File: config.mk
export PLATFORM = ihp-sg13g2
export DESIGN_NAME = seg_scan_ctrl
export DESIGN_NICKNAME = d
export VERILOG_FILES = /design/src/rtl/seg_scan_ctrl_pkg.sv /design/src/rtl/seg_scan_ctrl.sv
export SDC_FILE = /design/constraint.sdc
export NUM_CORES = 1
export LEC_CHECK = 0
export CAP_MARGIN = 15
export CORE_MARGIN = 18
export CORE_UTILIZATION = 60
export CTS_CLUSTER_SIZE = 4
export DETAILED_ROUTE_END_ITERATION = 16
export DONT_BUFFER_PORTS = 1
export PLACE_DENSITY_LB_ADDON = 0.15
export REMOVE_ABC_BUFFERS = 1
export SYNTH_ARGS = -nofsm -noshare
export SYNTH_HDL_FRONTEND = slang
export SYNTH_SLANG_ARGS = --single-unit
File: constraint.sdc
create_clock -name clk -period 5.85 [get_ports clk]
set_input_delay 1.755 -clock clk [delete_from_list [all_inputs] [get_ports clk]]
set_output_delay 1.755 -clock clk [all_outputs]
set_load 0.05 [all_outputs]
File: src/rtl/seg_scan_ctrl_pkg.sv
// Shared definitions for the 8-digit 7-segment scan path: digit geometry,
// FSM state encoding and the masked one-hot digit select helper.
package seg_scan_ctrl_pkg;

    localparam int NUM_DIGITS = 8;
    localparam int DIGIT_W    = 4;
    localparam int IDX_W      = $clog2(NUM_DIGITS);
    localparam int DATA_W     = NUM_DIGITS * DIGIT_W;

    typedef enum logic [1:0] {
        S_IDLE  = 2'd0,
        S_SHOW  = 2'd1,
        S_BLANK = 2'd2
    } scan_state_t;

    // A masked-off digit keeps its slot timing but drives no select line.
    function automatic logic [NUM_DIGITS-1:0] digit_select(
        input logic [IDX_W-1:0]      idx,
        input logic [NUM_DIGITS-1:0] mask
    );
        logic [NUM_DIGITS-1:0] one;
        one = {{(NUM_DIGITS-1){1'b0}}, 1'b1};
        digit_select = mask[idx] ? (one << idx) : '0;
    endfunction

endpackage

File: src/rtl/seg_scan_ctrl.sv
// Multiplex scan driver for an 8-digit 7-segment display: snapshots the hex
// word once per frame and walks a one-hot digit select with optional dead-time.
module seg_scan_ctrl
    import seg_scan_ctrl_pkg::*;
#(
    parameter int DIV_CYCLES   = 50000,
    parameter int BLANK_CYCLES = 500
) (
    input  logic                  clk,
    input  logic                  rst,
    input  logic                  en,
    input  logic [DATA_W-1:0]     data_in,
    input  logic [NUM_DIGITS-1:0] digit_mask,
    output logic [DATA_W-1:0]     data_out,
    output logic [NUM_DIGITS-1:0] select,
    output logic                  frame_start,
    output scan_state_t           dbg_state
);

    localparam int CNT_MAX = (DIV_CYCLES > BLANK_CYCLES) ? DIV_CYCLES : BLANK_CYCLES;
    localparam int CNT_W   = (CNT_MAX > 1) ? $clog2(CNT_MAX) : 1;
    localparam logic [CNT_W-1:0] DIV_LAST   = CNT_W'(DIV_CYCLES - 1);
    localparam logic [CNT_W-1:0] BLANK_LAST = CNT_W'((BLANK_CYCLES > 0) ? BLANK_CYCLES - 1 : 0);
    localparam bit HAS_BLANK = (BLANK_CYCLES > 0);

    scan_state_t           r_state;
    logic [IDX_W-1:0]      r_idx;
    logic [CNT_W-1:0]      r_cnt;
    logic [NUM_DIGITS-1:0] r_select;
    logic [DATA_W-1:0]     r_data;
    logic                  r_frame_start;

    logic [IDX_W-1:0] w_next_idx;
    logic             w_wrap;
    logic             w_show_last;
    logic             w_blank_last;

    // Incrementing past the last digit wraps to digit 0 by width alone.
    assign w_next_idx   = r_idx + 3'd1;
    assign w_wrap       = (r_idx == IDX_W'(NUM_DIGITS - 1));
    assign w_show_last  = (r_cnt == DIV_LAST);
    assign w_blank_last = (r_cnt == BLANK_LAST);

    always_ff @(posedge clk or posedge rst) begin
        if (rst) begin
            r_state       <= S_IDLE;
            r_idx         <= '0;
            r_cnt         <= '0;
            r_select      <= '0;
            r_data        <= '0;
            r_frame_start <= 1'b0;
        end else begin
            r_frame_start <= 1'b0;
            if (!en) begin
                // Disable wins over everything; the last snapshot stays on data_out.
                r_state  <= S_IDLE;
                r_idx    <= '0;
                r_cnt    <= '0;
                r_select <= '0;
            end else begin
                case (r_state)
                    S_IDLE: begin
                        r_state       <= S_SHOW;
                        r_idx         <= '0;
                        r_cnt         <= '0;
                        r_select      <= digit_select('0, digit_mask);
                        r_data        <= data_in;
                        r_frame_start <= 1'b1;
                    end
                    S_SHOW: begin
                        if (!w_show_last) begin
                            r_cnt    <= r_cnt + 1'b1;
                            r_select <= digit_select(r_idx, digit_mask);
                        end else if (HAS_BLANK) begin
                            r_state  <= S_BLANK;
                            r_cnt    <= '0;
                            r_select <= '0;
                        end else begin
                            r_state  <= S_SHOW;
                            r_idx    <= w_next_idx;
                            r_cnt    <= '0;
                            r_select <= digit_select(w_next_idx, digit_mask);
                            if (w_wrap) begin
                                r_data        <= data_in;
                                r_frame_start <= 1'b1;
                            end
                        end
                    end
                    S_BLANK: begin
                        r_select <= '0;
                        if (!w_blank_last) begin
                            r_cnt <= r_cnt + 1'b1;
                        end else begin
                            r_state  <= S_SHOW;
                            r_idx    <= w_next_idx;
                            r_cnt    <= '0;
                            r_select <= digit_select(w_next_idx, digit_mask);
                            if (w_wrap) begin
                                r_data        <= data_in;
                                r_frame_start <= 1'b1;
                            end
                        end
                    end
                    default: begin
                        r_state  <= S_IDLE;
                        r_idx    <= '0;
                        r_cnt    <= '0;
                        r_select <= '0;
                    end
                endcase
            end
        end
    end

    assign data_out    = r_data;
    assign select      = r_select;
    assign frame_start = r_frame_start;
    assign dbg_state   = r_state;

endmodule

==> results of run 1 <==
## final cells by class
type                       count  area [sq um]
clock buffer                  17           392
clock inverter                 2          10.9
fill                         369          2900
inverter                      11          59.9
multi-input combinational    149          1810
sequential                    62          3040
timing repair buffer          15           109
## placed cells by master, fill, tap and decap left out
cell type / n
nor3_1: 2
dfrbpq_1: 62
and4_2: 1
or4_1: 2
nor2_1: 25
or3_1: 2
buf_8: 16
nand2_1: 15
buf_1: 15
mux4_1: 1
and2_1: 3
a21o_1: 1
nand3_1: 8
nor2_2: 1
and4_1: 2
nor2b_1: 3
and3_1: 1
mux2_1: 31
mux2_2: 4
a22oi_1: 2
xor2_1: 9
a21oi_1: 8
nand4_1: 10
inv_1: 13
buf_4: 1
nor4_1: 7
nor4_2: 1
xnor2_1: 6
o21ai_1: 4
## worst min-delay path by stage
stage	end	slack, ps	cells past startpoint
2_1_floorplan	r_cnt[0]$_DFF_PP0_	280	1
3_3_place_gp	r_cnt[0]$_DFF_PP0_	310	1
3_5_place_dp	r_cnt[0]$_DFF_PP0_	310	1
4_1_cts	r_cnt[0]$_DFF_PP0_	320	1
5_1_grt	r_cnt[0]$_DFF_PP0_	340	1
6_report	r_cnt[0]$_DFF_PP0_	320	1
## power breakdown
group          internal, mW  switching [mW]
clock network         0.206           0.114
registers             0.746           0.258
logic                0.0928          0.0623
## state kept, by name, summed over array words and instances (netlist names)
name / count
data_out: 32
r_cnt: 16
select: 8
frame_start: 1
r_idx: 3
dbg_state: 2
## metrics by stage
stage | setup slack (ps) | util (%) | total power, mW | hold slack (ps) | instances
CTS | 2840 | 65.1 | 1.49 | 321 | 256
floorplan | 2370 | - | 1.13 | 283 | 222
detailed placement | 2490 | 60.3 | 1.17 | 313 | 237
finish | 2850 | 65.1 | 1.48 | 325 | 256
global placement | 2580 | 60.3 | 1.16 | 308 | 237
global route | 2750 | 65.1 | 1.53 | 338 | 256
## per-layer routing
metal / track usage, % / up-vias
Metal2: 18.1 / 822
Metal4: 0.206 / 0
Metal1: - / 907
Metal3: 11.7 / 37
Metal5: 0 / -
## worst max-delay path, delay by kind of cell
| kind | cells | cell delay (ps) |
|---|---|---|
| buf+inv | 3 | 740 |
| compound gates | 1 | 280 |
| mux | 1 | 210 |
| simple gates | 2 | 210 |
## cells by family (layout without fill, tap and decap cells)
kind of cell | count (synthesis) | count (layout) | share of synthesized area [%]
AO/OA/AOI/OAI | 15 | 15 | 2.82
AND/OR/NAND/NOR | 83 | 83 | 15.1
flip-flops | 62 | 62 | 59.7
multiplexers | 36 | 36 | 13.4
buffers and inverters | 18 | 45 | 4.74
XOR/XNOR | 15 | 15 | 4.28
==> impl_metrics.py, run 1 <==
metrics = {
    "flow_run": {
        "maxCapViolCount": 0,
    },
    "detailed_routing": {
        "drc": 0,
        "wl_per_cell_um": 32.5,
        "first_pass_iters": 4,
        "top_layer_used": "Metal4",
        "wl_um": 8330,
        "drt-metal2-wl_um": 4230,
        "dr.first_iter.drc_count": 121,
        "dr_wl_metal4_um": 202,
        "metal3_length_um": 3900,
        "ant_nets": 0,
        "vias": 1766,
        "viasPerCell": 6.90,
    },
    "timing": {
        "max_freq_mhz": 333,
        "drv_fanout": 1,
        "post-route-min-period_ps": 3000,
        "rsz0062_at_grt": "no",
        "worst_pin_slew_ps": 359,
        "slew_viol_final": 0,
        "period_share_pct": 51.3,
        "setup_viol": 0,
        "fin_tns_setup_ps": 0,
        "fin_skew_ps": 7.37,
        "finalHoldViolCount": 0,
        "maxSlewHeadroom_pct": 85.7,
    },
    "worst_setup_path": {
        "r2r-end": "data_out[8]$_DFFE_PP0P_",
        "critPathMaxFanout": 8,
        "crit_top_cell": "buf_1",
        "crit_chain": "nor2b_1 > and3_1 > a22oi_1 > buf_1 > buf_1 > buf_1 > mux2_1",
        "crit_end": "data_out[8]$_DFFE_PP0P_",
        "crit_required_ps": 6060,
        "endpoint_kind": "register",
        "cp-startpoint": "en",
        "r2r_slack_ps": 3830,
        "path_class": "in -> reg",
        "r2r_start": "r_cnt[4]$_DFF_PP0_",
        "r2r_cells": 8,
        "cpMaxStageDelayCell": "a22oi_1",
        "worst-endpoint-arrival_ps": 3210,
        "slowest_delay_ps": 280,
        "crit_path_start_kind": "input port",
    },
    "placement": {
        "dpl_cell_area_sq_um": 5010,
        "place.port_buffers": 0,
        "gp_congestion": 0.540,
        "hpwl_um": 6610,
    },
    "die": {
        "dieArea_sq_um": 16400,
        "core-area_sq_um": 8320,
        "fp.dieW_um": 128,
        "tap_cells": 0,
        "initial_core_util_pct": 61.1,
        "pin_count": 86,
        "die_h_um": 128,
        "num_rows": 24,
    },
    "worst_hold_path": {
        "min_path_type": "reg -> reg",
        "hp-start": "r_cnt[0]$_DFF_PP0_",
    },
    "clocking": {
        "cts_resized": 0,
        "cts_inserted_buffers": 17,
        "holdBufCountCts": 0,
        "postCtsSetupRepairBufs": 0,
        "cts_tree": "built",
        "insertion_delay_ps": 330,
        "clk_path_buf_depth": 2,
        "cts_num_sinks": 62,
        "cts-root-buf": "buf_4",
        "h-tree-depth": 4,
        "clk_pin_slew_worst_paths_ps": 30,
    },
    "grt": {
        "grt_max_degree": 17,
        "gr-total-overflow": 0,
        "grt_use_total_pct": 7.30,
        "grt_pass1_vias": 1856,
        "grt_pass1_wl_um": 12800,
        "antenna_found_initial": 0,
    },
    "final_layout": {
        "layout.nets": 299,
        "design_area_sq_um": 5420,
        "area_growth_pct": 6.49,
        "drive_gt1_share_pct": 9.38,
        "n_antenna_cell": 0,
    },
    "yosys": {
        "synth_most_common_cell": "dfrbpq_1",
        "synth_cell_type_count": 29,
        "ys_ff_latch": 62,
        "syn-instance-count": 229,
        "synthesis.area_sq_um": 5090,
        "seq_area_frac_synth_pct": 59.7,
        "synth_ff_type": "dfrbpq_1",
        "netlist.area_leader.share_pct": 59.7,
        "synth_warnings": 1,
        "synth_area_per_cell_sq_um": 22.2,
        "synth_area_leaders": "dfrbpq_1, mux2_1, nor2_1",
        "yosys-top-cells-count": "dfrbpq_1, mux2_1, nor2_1",
        "yosysTopAreaCell": "dfrbpq_1",
    },
    "status": {
        "violations": "fanout limit",
        "status": "finished with violations",
    },
    "power": {
        "p_leak_nw": 220,
        "ir_drop_mv": 3.44,
        "power_density_nw_per_um2": 273,
    },
}
Note: power is estimated with default switching activity, not from simulation.
==> inputs of run 2 (changes only) <==
--- a/config.mk
+++ b/config.mk
@@ -7,7 +7,7 @@
 export LEC_CHECK = 0
 export CAP_MARGIN = 15
 export CORE_MARGIN = 18
-export CORE_UTILIZATION = 60
+export CORE_UTILIZATION = 55
 export CTS_CLUSTER_SIZE = 4
 export DETAILED_ROUTE_END_ITERATION = 16
 export DONT_BUFFER_PORTS = 1
==> constraint.sdc (replaced) <==
create_clock -name clk -period 2.5 [get_ports clk]
set_input_delay 0.75 -clock clk [delete_from_list [all_inputs] [get_ports clk]]
set_output_delay 0.75 -clock clk [all_outputs]
set_load 0.05 [all_outputs]
==> run 2 against run 1 <==
Critical path type is now reg -> reg. Clock skew fell by 2.3 ps. The flow still finishes with violations (fanout limit). Critical endpoint is now data_out[9]$_DFFE_PP0P_. Global-route usage is 0.15 points higher. Register-to-register slack got worse by 3000 ps.
==> impl_metrics.py, run 2 (synthesized netlist as in run 1, its figures left out) <==
metrics = {
    "status": {
        "status": "finished with violations",
        "violations": "fanout limit",
    },
    "timing": {
        "max_freq_mhz": 602,
        "rsz0062_at_grt": "no",
        "setup_viol": 0,
        "maxSlewHeadroom_pct": 85.3,
        "finalHoldViolCount": 0,
        "fin_tns_setup_ps": 0,
        "worst_pin_slew_ps": 369,
        "post-route-min-period_ps": 1660,
        "drv_fanout": 1,
        "period_share_pct": 66.4,
        "slew_viol_final": 0,
        "fin_skew_ps": 5.09,
    },
    "power": {
        "clock_power_share_pct": 21.6,
        "power_frac_comb_pct": 10.6,
        "ir_drop_mv": 4.16,
        "totalPowerFinal_mw": 3.47,
        "p_sw_share_pct": 29.5,
        "power_density_nw_per_um2": 640,
        "power.switching_mw": 1.02,
        "p_leak_nw": 261,
        "p_seq_share_pct": 67.8,
        "internal-power_mw": 2.45,
    },
    "placement": {
        "dpl_cell_area_sq_um": 5020,
        "placed_cells": 238,
        "gp_congestion": 0.535,
        "place.port_buffers": 0,
        "hpwl_um": 6990,
    },
    "final_layout": {
        "layout_commonest_cell": "dfrbpq_1",
        "largest_reg_flops": 32,
        "layout.nets": 300,
        "mostFrequentLayoutCells": "dfrbpq_1, mux2_1, nor2_1",
        "design_area_sq_um": 5420,
        "area_growth_pct": 6.64,
        "drive_gt1_share_pct": 9.34,
        "n_antenna_cell": 0,
        "fin_cells": 257,
    },
    "worst_setup_path": {
        "path_class": "reg -> reg",
        "critPathBufInv": 1,
        "endpoint_kind": "register",
        "crit_family": "simple AND/OR/NAND/NOR gates",
        "critPathMaxFanout": 8,
        "crit_path_start_kind": "register",
        "crit_chain": "nand4_1 > nor2_2 > and4_2 > a22oi_1 > buf_1 > mux2_1",
        "crit_required_ps": 2700,
        "r2r_cells": 6,
        "r2r_start": "r_cnt[4]$_DFF_PP0_",
        "worst-endpoint-arrival_ps": 1860,
        "r2r_slack_ps": 840,
        "r2r-end": "data_out[9]$_DFFE_PP0P_",
        "slowest_delay_ps": 260,
        "cpMaxStageDelayCell": "dfrbpq_1",
    },
    "die": {
        "initial_core_util_pct": 56.3,
        "num_rows": 25,
        "tap_cells": 0,
        "dieArea_sq_um": 17500,
        "pin_count": 86,
        "die_h_um": 132,
        "fp.dieW_um": 132,
        "core-area_sq_um": 9030,
    },
    "grt": {
        "grt_max_degree": 17,
        "grt_pass1_vias": 1866,
        "gr-total-overflow": 0,
        "grt_pass1_wl_um": 14000,
        "antenna_found_initial": 0,
        "grt_use_total_pct": 7.45,
    },
    "worst_hold_path": {
        "hp-start": "r_idx[2]$_DFFE_PP0P_",
        "min_path_cells": 1,
        "worst_hold_path.endpoint": "select[2]$_DFF_PP0_",
        "min_path_type": "reg -> reg",
    },
    "detailed_routing": {
        "dr.first_iter.drc_count": 118,
        "first_pass_iters": 4,
        "vias": 1812,
        "wl_per_cell_um": 35.0,
        "drc": 0,
        "ant_nets": 0,
        "wl_um": 9000,
        "viasPerCell": 7.05,
    },
    "clocking": {
        "cts_resized": 0,
        "clk_pin_slew_worst_paths_ps": 30,
        "cts_num_sinks": 62,
        "cts-root-buf": "buf_4",
        "postCtsSetupRepairBufs": 0,
        "cts_inserted_buffers": 17,
        "holdBufCountCts": 0,
        "insertion_delay_ps": 330,
        "clk_path_buf_depth": 2,
        "cts_tree": "built",
        "h-tree-depth": 4,
    },
    "flow_run": {
        "maxCapViolCount": 0,
    },
}
-- run 2: changes by cell type in the layout (fill, tap and decap cells not counted) --
cell / previous run / this run
buf_1: 15 / 16
-- run 2: stage by stage --
step	util [%]	hold slack (ps)	worst slack (ps)
3_3_place_gp	55.6	261	643
3_5_place_dp	55.6	264	584
2_1_floorplan	-	283	29.4
5_1_grt	60.1	295	684
4_1_cts	60.1	269	829
6_report	60.1	278	839
-- run 2: worst max path at each step --
stage | startpoint | to | slack [ps] | cells past startpoint
after global placement | en | data_out[18]$_DFFE_PP0P_ | 640 | 5
final | r_cnt[4]$_DFF_PP0_ | data_out[9]$_DFFE_PP0P_ | 840 | 6
after global routing | r_cnt[4]$_DFF_PP0_ | data_out[9]$_DFFE_PP0P_ | 680 | 6
after floorplan | en | data_out[24]$_DFFE_PP0P_ | 30 | 4
after CTS | r_cnt[4]$_DFF_PP0_ | data_out[9]$_DFFE_PP0P_ | 830 | 6
after detailed placement | en | data_out[24]$_DFFE_PP0P_ | 580 | 5
-- run 2: power by group through the flow --
stage	Combinational [mW]	Clock, mW	Sequential (mW)
global placement	0.347	0	2.37
CTS	0.370	0.765	2.37
global route	0.405	0.808	2.39
floorplan	0.338	0	2.30
detailed placement	0.363	0	2.38
finish	0.367	0.750	2.35
-- run 2: final cells by class --
type	count	area [sq um]
repair buffers	16	116
flip-flops and latches	62	3040
inverters	11	59.9
clock inverters	2	10.9
multi-input cells	149	1810
clock buffers	17	392
fillers	430	3600
-- run 2: routing by layer --
metal   vias up  wire length [um]  GRT usage, %
Metal4        0               123             0
Metal3       20              3650          10.6
Metal2      880              5230          20.5
Metal1      912                 -             -
Metal5        -                 0             0
==> inputs of run 3 (changes only) <==
--- a/config.mk
+++ b/config.mk
@@ -5,9 +5,10 @@
 export SDC_FILE = /design/constraint.sdc
 export NUM_CORES = 1
 export LEC_CHECK = 0
+export ABC_AREA = 1
 export CAP_MARGIN = 15
 export CORE_MARGIN = 18
-export CORE_UTILIZATION = 55
+export CORE_UTILIZATION = 60
 export CTS_CLUSTER_SIZE = 4
 export DETAILED_ROUTE_END_ITERATION = 16
 export DONT_BUFFER_PORTS = 1
==> constraint.sdc (replaced) <==
create_clock -name clk -period 1.66 [get_ports clk]
set_input_delay 0.498 -clock clk [delete_from_list [all_inputs] [get_ports clk]]
set_output_delay 0.498 -clock clk [all_outputs]
set_load 0.05 [all_outputs]
==> run 3 against run 2 <==
The run still ends with fanout limit unresolved. Area after synthesis up 5.3%. Non-clock buffer count grew 10. First-iteration DRC count shrank 5.9%. Sequential power is 47% higher. Cell count increased by 49%. Count of clock-buffer cells in the layout unchanged. Register-to-register slack worse by 620 ps. Critical path type unchanged. Critical endpoint is now data_out[0]$_DFFE_PP0P_. Global-route usage up 0.48 points. Clock skew fell by 1.0 ps. Design area up 8.1%. Largest power group unchanged.
==> impl_metrics.py, run 3 <==
metrics = {
    "final_layout": {
        "design_area_sq_um": 5860,
        "fin_cells": 382,
        "largest_reg_flops": 32,
        "mostFrequentLayoutCells": "nand2_1, dfrbpq_1, nand3_1",
        "fin_util_pct": 68.7,
        "fill_cells": 416,
        "layout_commonest_cell": "nand2_1",
        "n_antenna_cell": 0,
        "layout.nets": 425,
        "drive_gt1_share_pct": 8.90,
        "area_growth_pct": 9.42,
    },
    "timing": {
        "rsz0062_at_grt": "no",
        "max_freq_mhz": 693,
        "fin_tns_setup_ps": 0,
        "post-route-min-period_ps": 1440,
        "worst_pin_slew_ps": 326,
        "maxSlewHeadroom_pct": 87.0,
        "drv_fanout": 1,
        "finalHoldViolCount": 0,
        "setup_ws_ps": 216,
        "setup_viol": 0,
        "period_share_pct": 87.0,
        "fin_skew_ps": 4.09,
        "hold_slack_ps": 278,
        "slew_viol_final": 0,
    },
    "grt": {
        "grt_max_degree": 17,
        "grt_pass1_vias": 2318,
        "grt_use_total_pct": 7.93,
        "gr-total-overflow": 0,
        "antenna_found_initial": 0,
        "grt_pass1_wl_um": 15000,
    },
    "worst_setup_path": {
        "cp-startpoint": "r_cnt[11]$_DFF_PP0_",
        "crit_required_ps": 1870,
        "endpoint_kind": "register",
        "path_class": "reg -> reg",
        "crit_path_start_kind": "register",
        "critPathMaxFanout": 8,
        "r2r_start": "r_cnt[11]$_DFF_PP0_",
        "cpMaxStageDelayCell": "nand4_1",
        "crit_top_cell": "nand2_1",
        "r2r_cells": 10,
        "worst-endpoint-arrival_ps": 1650,
        "slowest_delay_ps": 210,
        "crit_chain": "inv_1 > nand4_1 > nor2_1 > and2_1 > nand2_1 > nand2_2 > buf_4 > buf_2 > nand3_1 > nand2_1",
    },
    "die": {
        "initial_core_util_pct": 62.8,
        "pin_count": 86,
        "fp.dieW_um": 130,
        "core-area_sq_um": 8530,
        "die_h_um": 130,
        "num_rows": 24,
        "tap_cells": 0,
        "dieArea_sq_um": 17000,
    },
    "detailed_routing": {
        "metal3_length_um": 4370,
        "ant_nets": 0,
        "dr.first_iter.drc_count": 111,
        "drt-metal2-wl_um": 5090,
        "viasPerCell": 6.04,
        "wl_per_cell_um": 25.1,
        "drc": 0,
        "vias": 2307,
        "first_pass_iters": 4,
        "wl_um": 9580,
        "dr_wl_metal4_um": 121,
    },
    "yosys": {
        "synth_most_common_cell": "nand2_1",
        "synth_cell_type_count": 24,
        "seq_area_frac_synth_pct": 56.7,
        "syn-instance-count": 349,
        "yosysTopAreaCell": "dfrbpq_1",
        "synthesis.area_sq_um": 5360,
        "netlist.area_leader.share_pct": 56.7,
        "synth_comb_area_leader": "simple AND/OR/NAND/NOR gates",
        "synth_warnings": 1,
        "synth_ff_type": "dfrbpq_1",
        "synth_area_leaders": "dfrbpq_1, nand2_1, nand3_1",
        "synth-simple-area-share_pct": 35.1,
        "synth-xor-area-share_pct": 0.542,
        "synthMuxAreaShare_pct": 0,
        "yosys-top-cells-count": "nand2_1, dfrbpq_1, nand3_1",
        "ys_ff_latch": 62,
        "synth_compound_area_share_pct": 2.40,
        "synth_area_per_cell_sq_um": 15.3,
    },
    "clocking": {
        "cts_resized": 0,
        "cts_num_sinks": 62,
        "clk_pin_slew_worst_paths_ps": 30,
        "insertion_delay_ps": 330,
        "h-tree-depth": 4,
        "cts-root-buf": "buf_4",
        "holdBufCountCts": 0,
        "cts_tree": "built",
        "postCtsSetupRepairBufs": 0,
        "cts_inserted_buffers": 17,
        "clk_path_buf_depth": 2,
    },
    "worst_hold_path": {
        "min_path_cells": 2,
        "min_path_type": "in -> reg",
        "hp-start": "data_in[9]",
    },
    "power": {
        "ir_drop_mv": 4.17,
        "p_leak_nw": 197,
        "totalPowerFinal_mw": 5.10,
        "power_density_nw_per_um2": 870,
    },
    "placement": {
        "hpwl_um": 7650,
        "gp_congestion": 0.527,
        "dpl_cell_area_sq_um": 5460,
        "place.port_buffers": 0,
        "dp_slack_ps": 225,
        "placed_cells": 363,
    },
    "flow_run": {
        "maxCapViolCount": 0,
    },
    "status": {
        "status": "finished with violations",
        "violations": "fanout limit",
    },
}
-- run 3: layout make-up --
class	instances	area, sq um	area share (%)
Sequential cell	62	3040	51.8
Multi-Input combinational cell	242	2040	34.7
Clock buffer	17	392	6.69
Timing Repair Buffer	26	201	3.44
Inverter	33	183	3.13
Clock inverter	2	10.9	0.186
-- run 3: logic make-up (layout without fill, tap and decap cells) --
| kind of cell | Yosys count | count (layout) |
|---|---|---|
| AND/OR/NAND/NOR | 227 | 227 |
| flip-flops | 62 | 62 |
| buffers and inverters | 45 | 78 |
| AO/OA/AOI/OAI | 13 | 13 |
| XOR/XNOR | 2 | 2 |
-- run 3: layer usage --
layer   vias to the layer above  part of all wire, %  track usage, %
Metal2                     1042                   53            19.7
Metal4                        0                  1.3               0
Metal1                     1243                    -               -
Metal3                       22                   46            12.8
Metal5                        -                    0               0
-- run 3: path summary, 6_finish.rpt --
| path | slack (ps) | to |
|---|---|---|
| worst max-delay path | 220 | data_out[0]$_DFFE_PP0P_ |
| worst min-delay path | 280 | data_out[9]$_DFFE_PP0P_ |
| worst max register to register | 220 | data_out[0]$_DFFE_PP0P_ |
| worst min register to register | 300 | r_cnt[0]$_DFF_PP0_ |
| max in group asynchronous | 760 | data_out[4]$_DFFE_PP0P_ |
| min in group asynchronous | 380 | data_out[30]$_DFFE_PP0P_ |
-- run 3: worst max-delay path, delay by kind of cell, from the launching register on --
family        cells  cell delay [ps]
flops             1              170
simple gates      7              790
buf+inv           3              370
-- run 3: where the power goes --
part           total, mW  internal, mW  switching (mW)
registers           3.46          2.61           0.854
logic              0.506         0.185           0.321
clock network       1.12         0.727           0.397
total               5.10          3.52            1.57
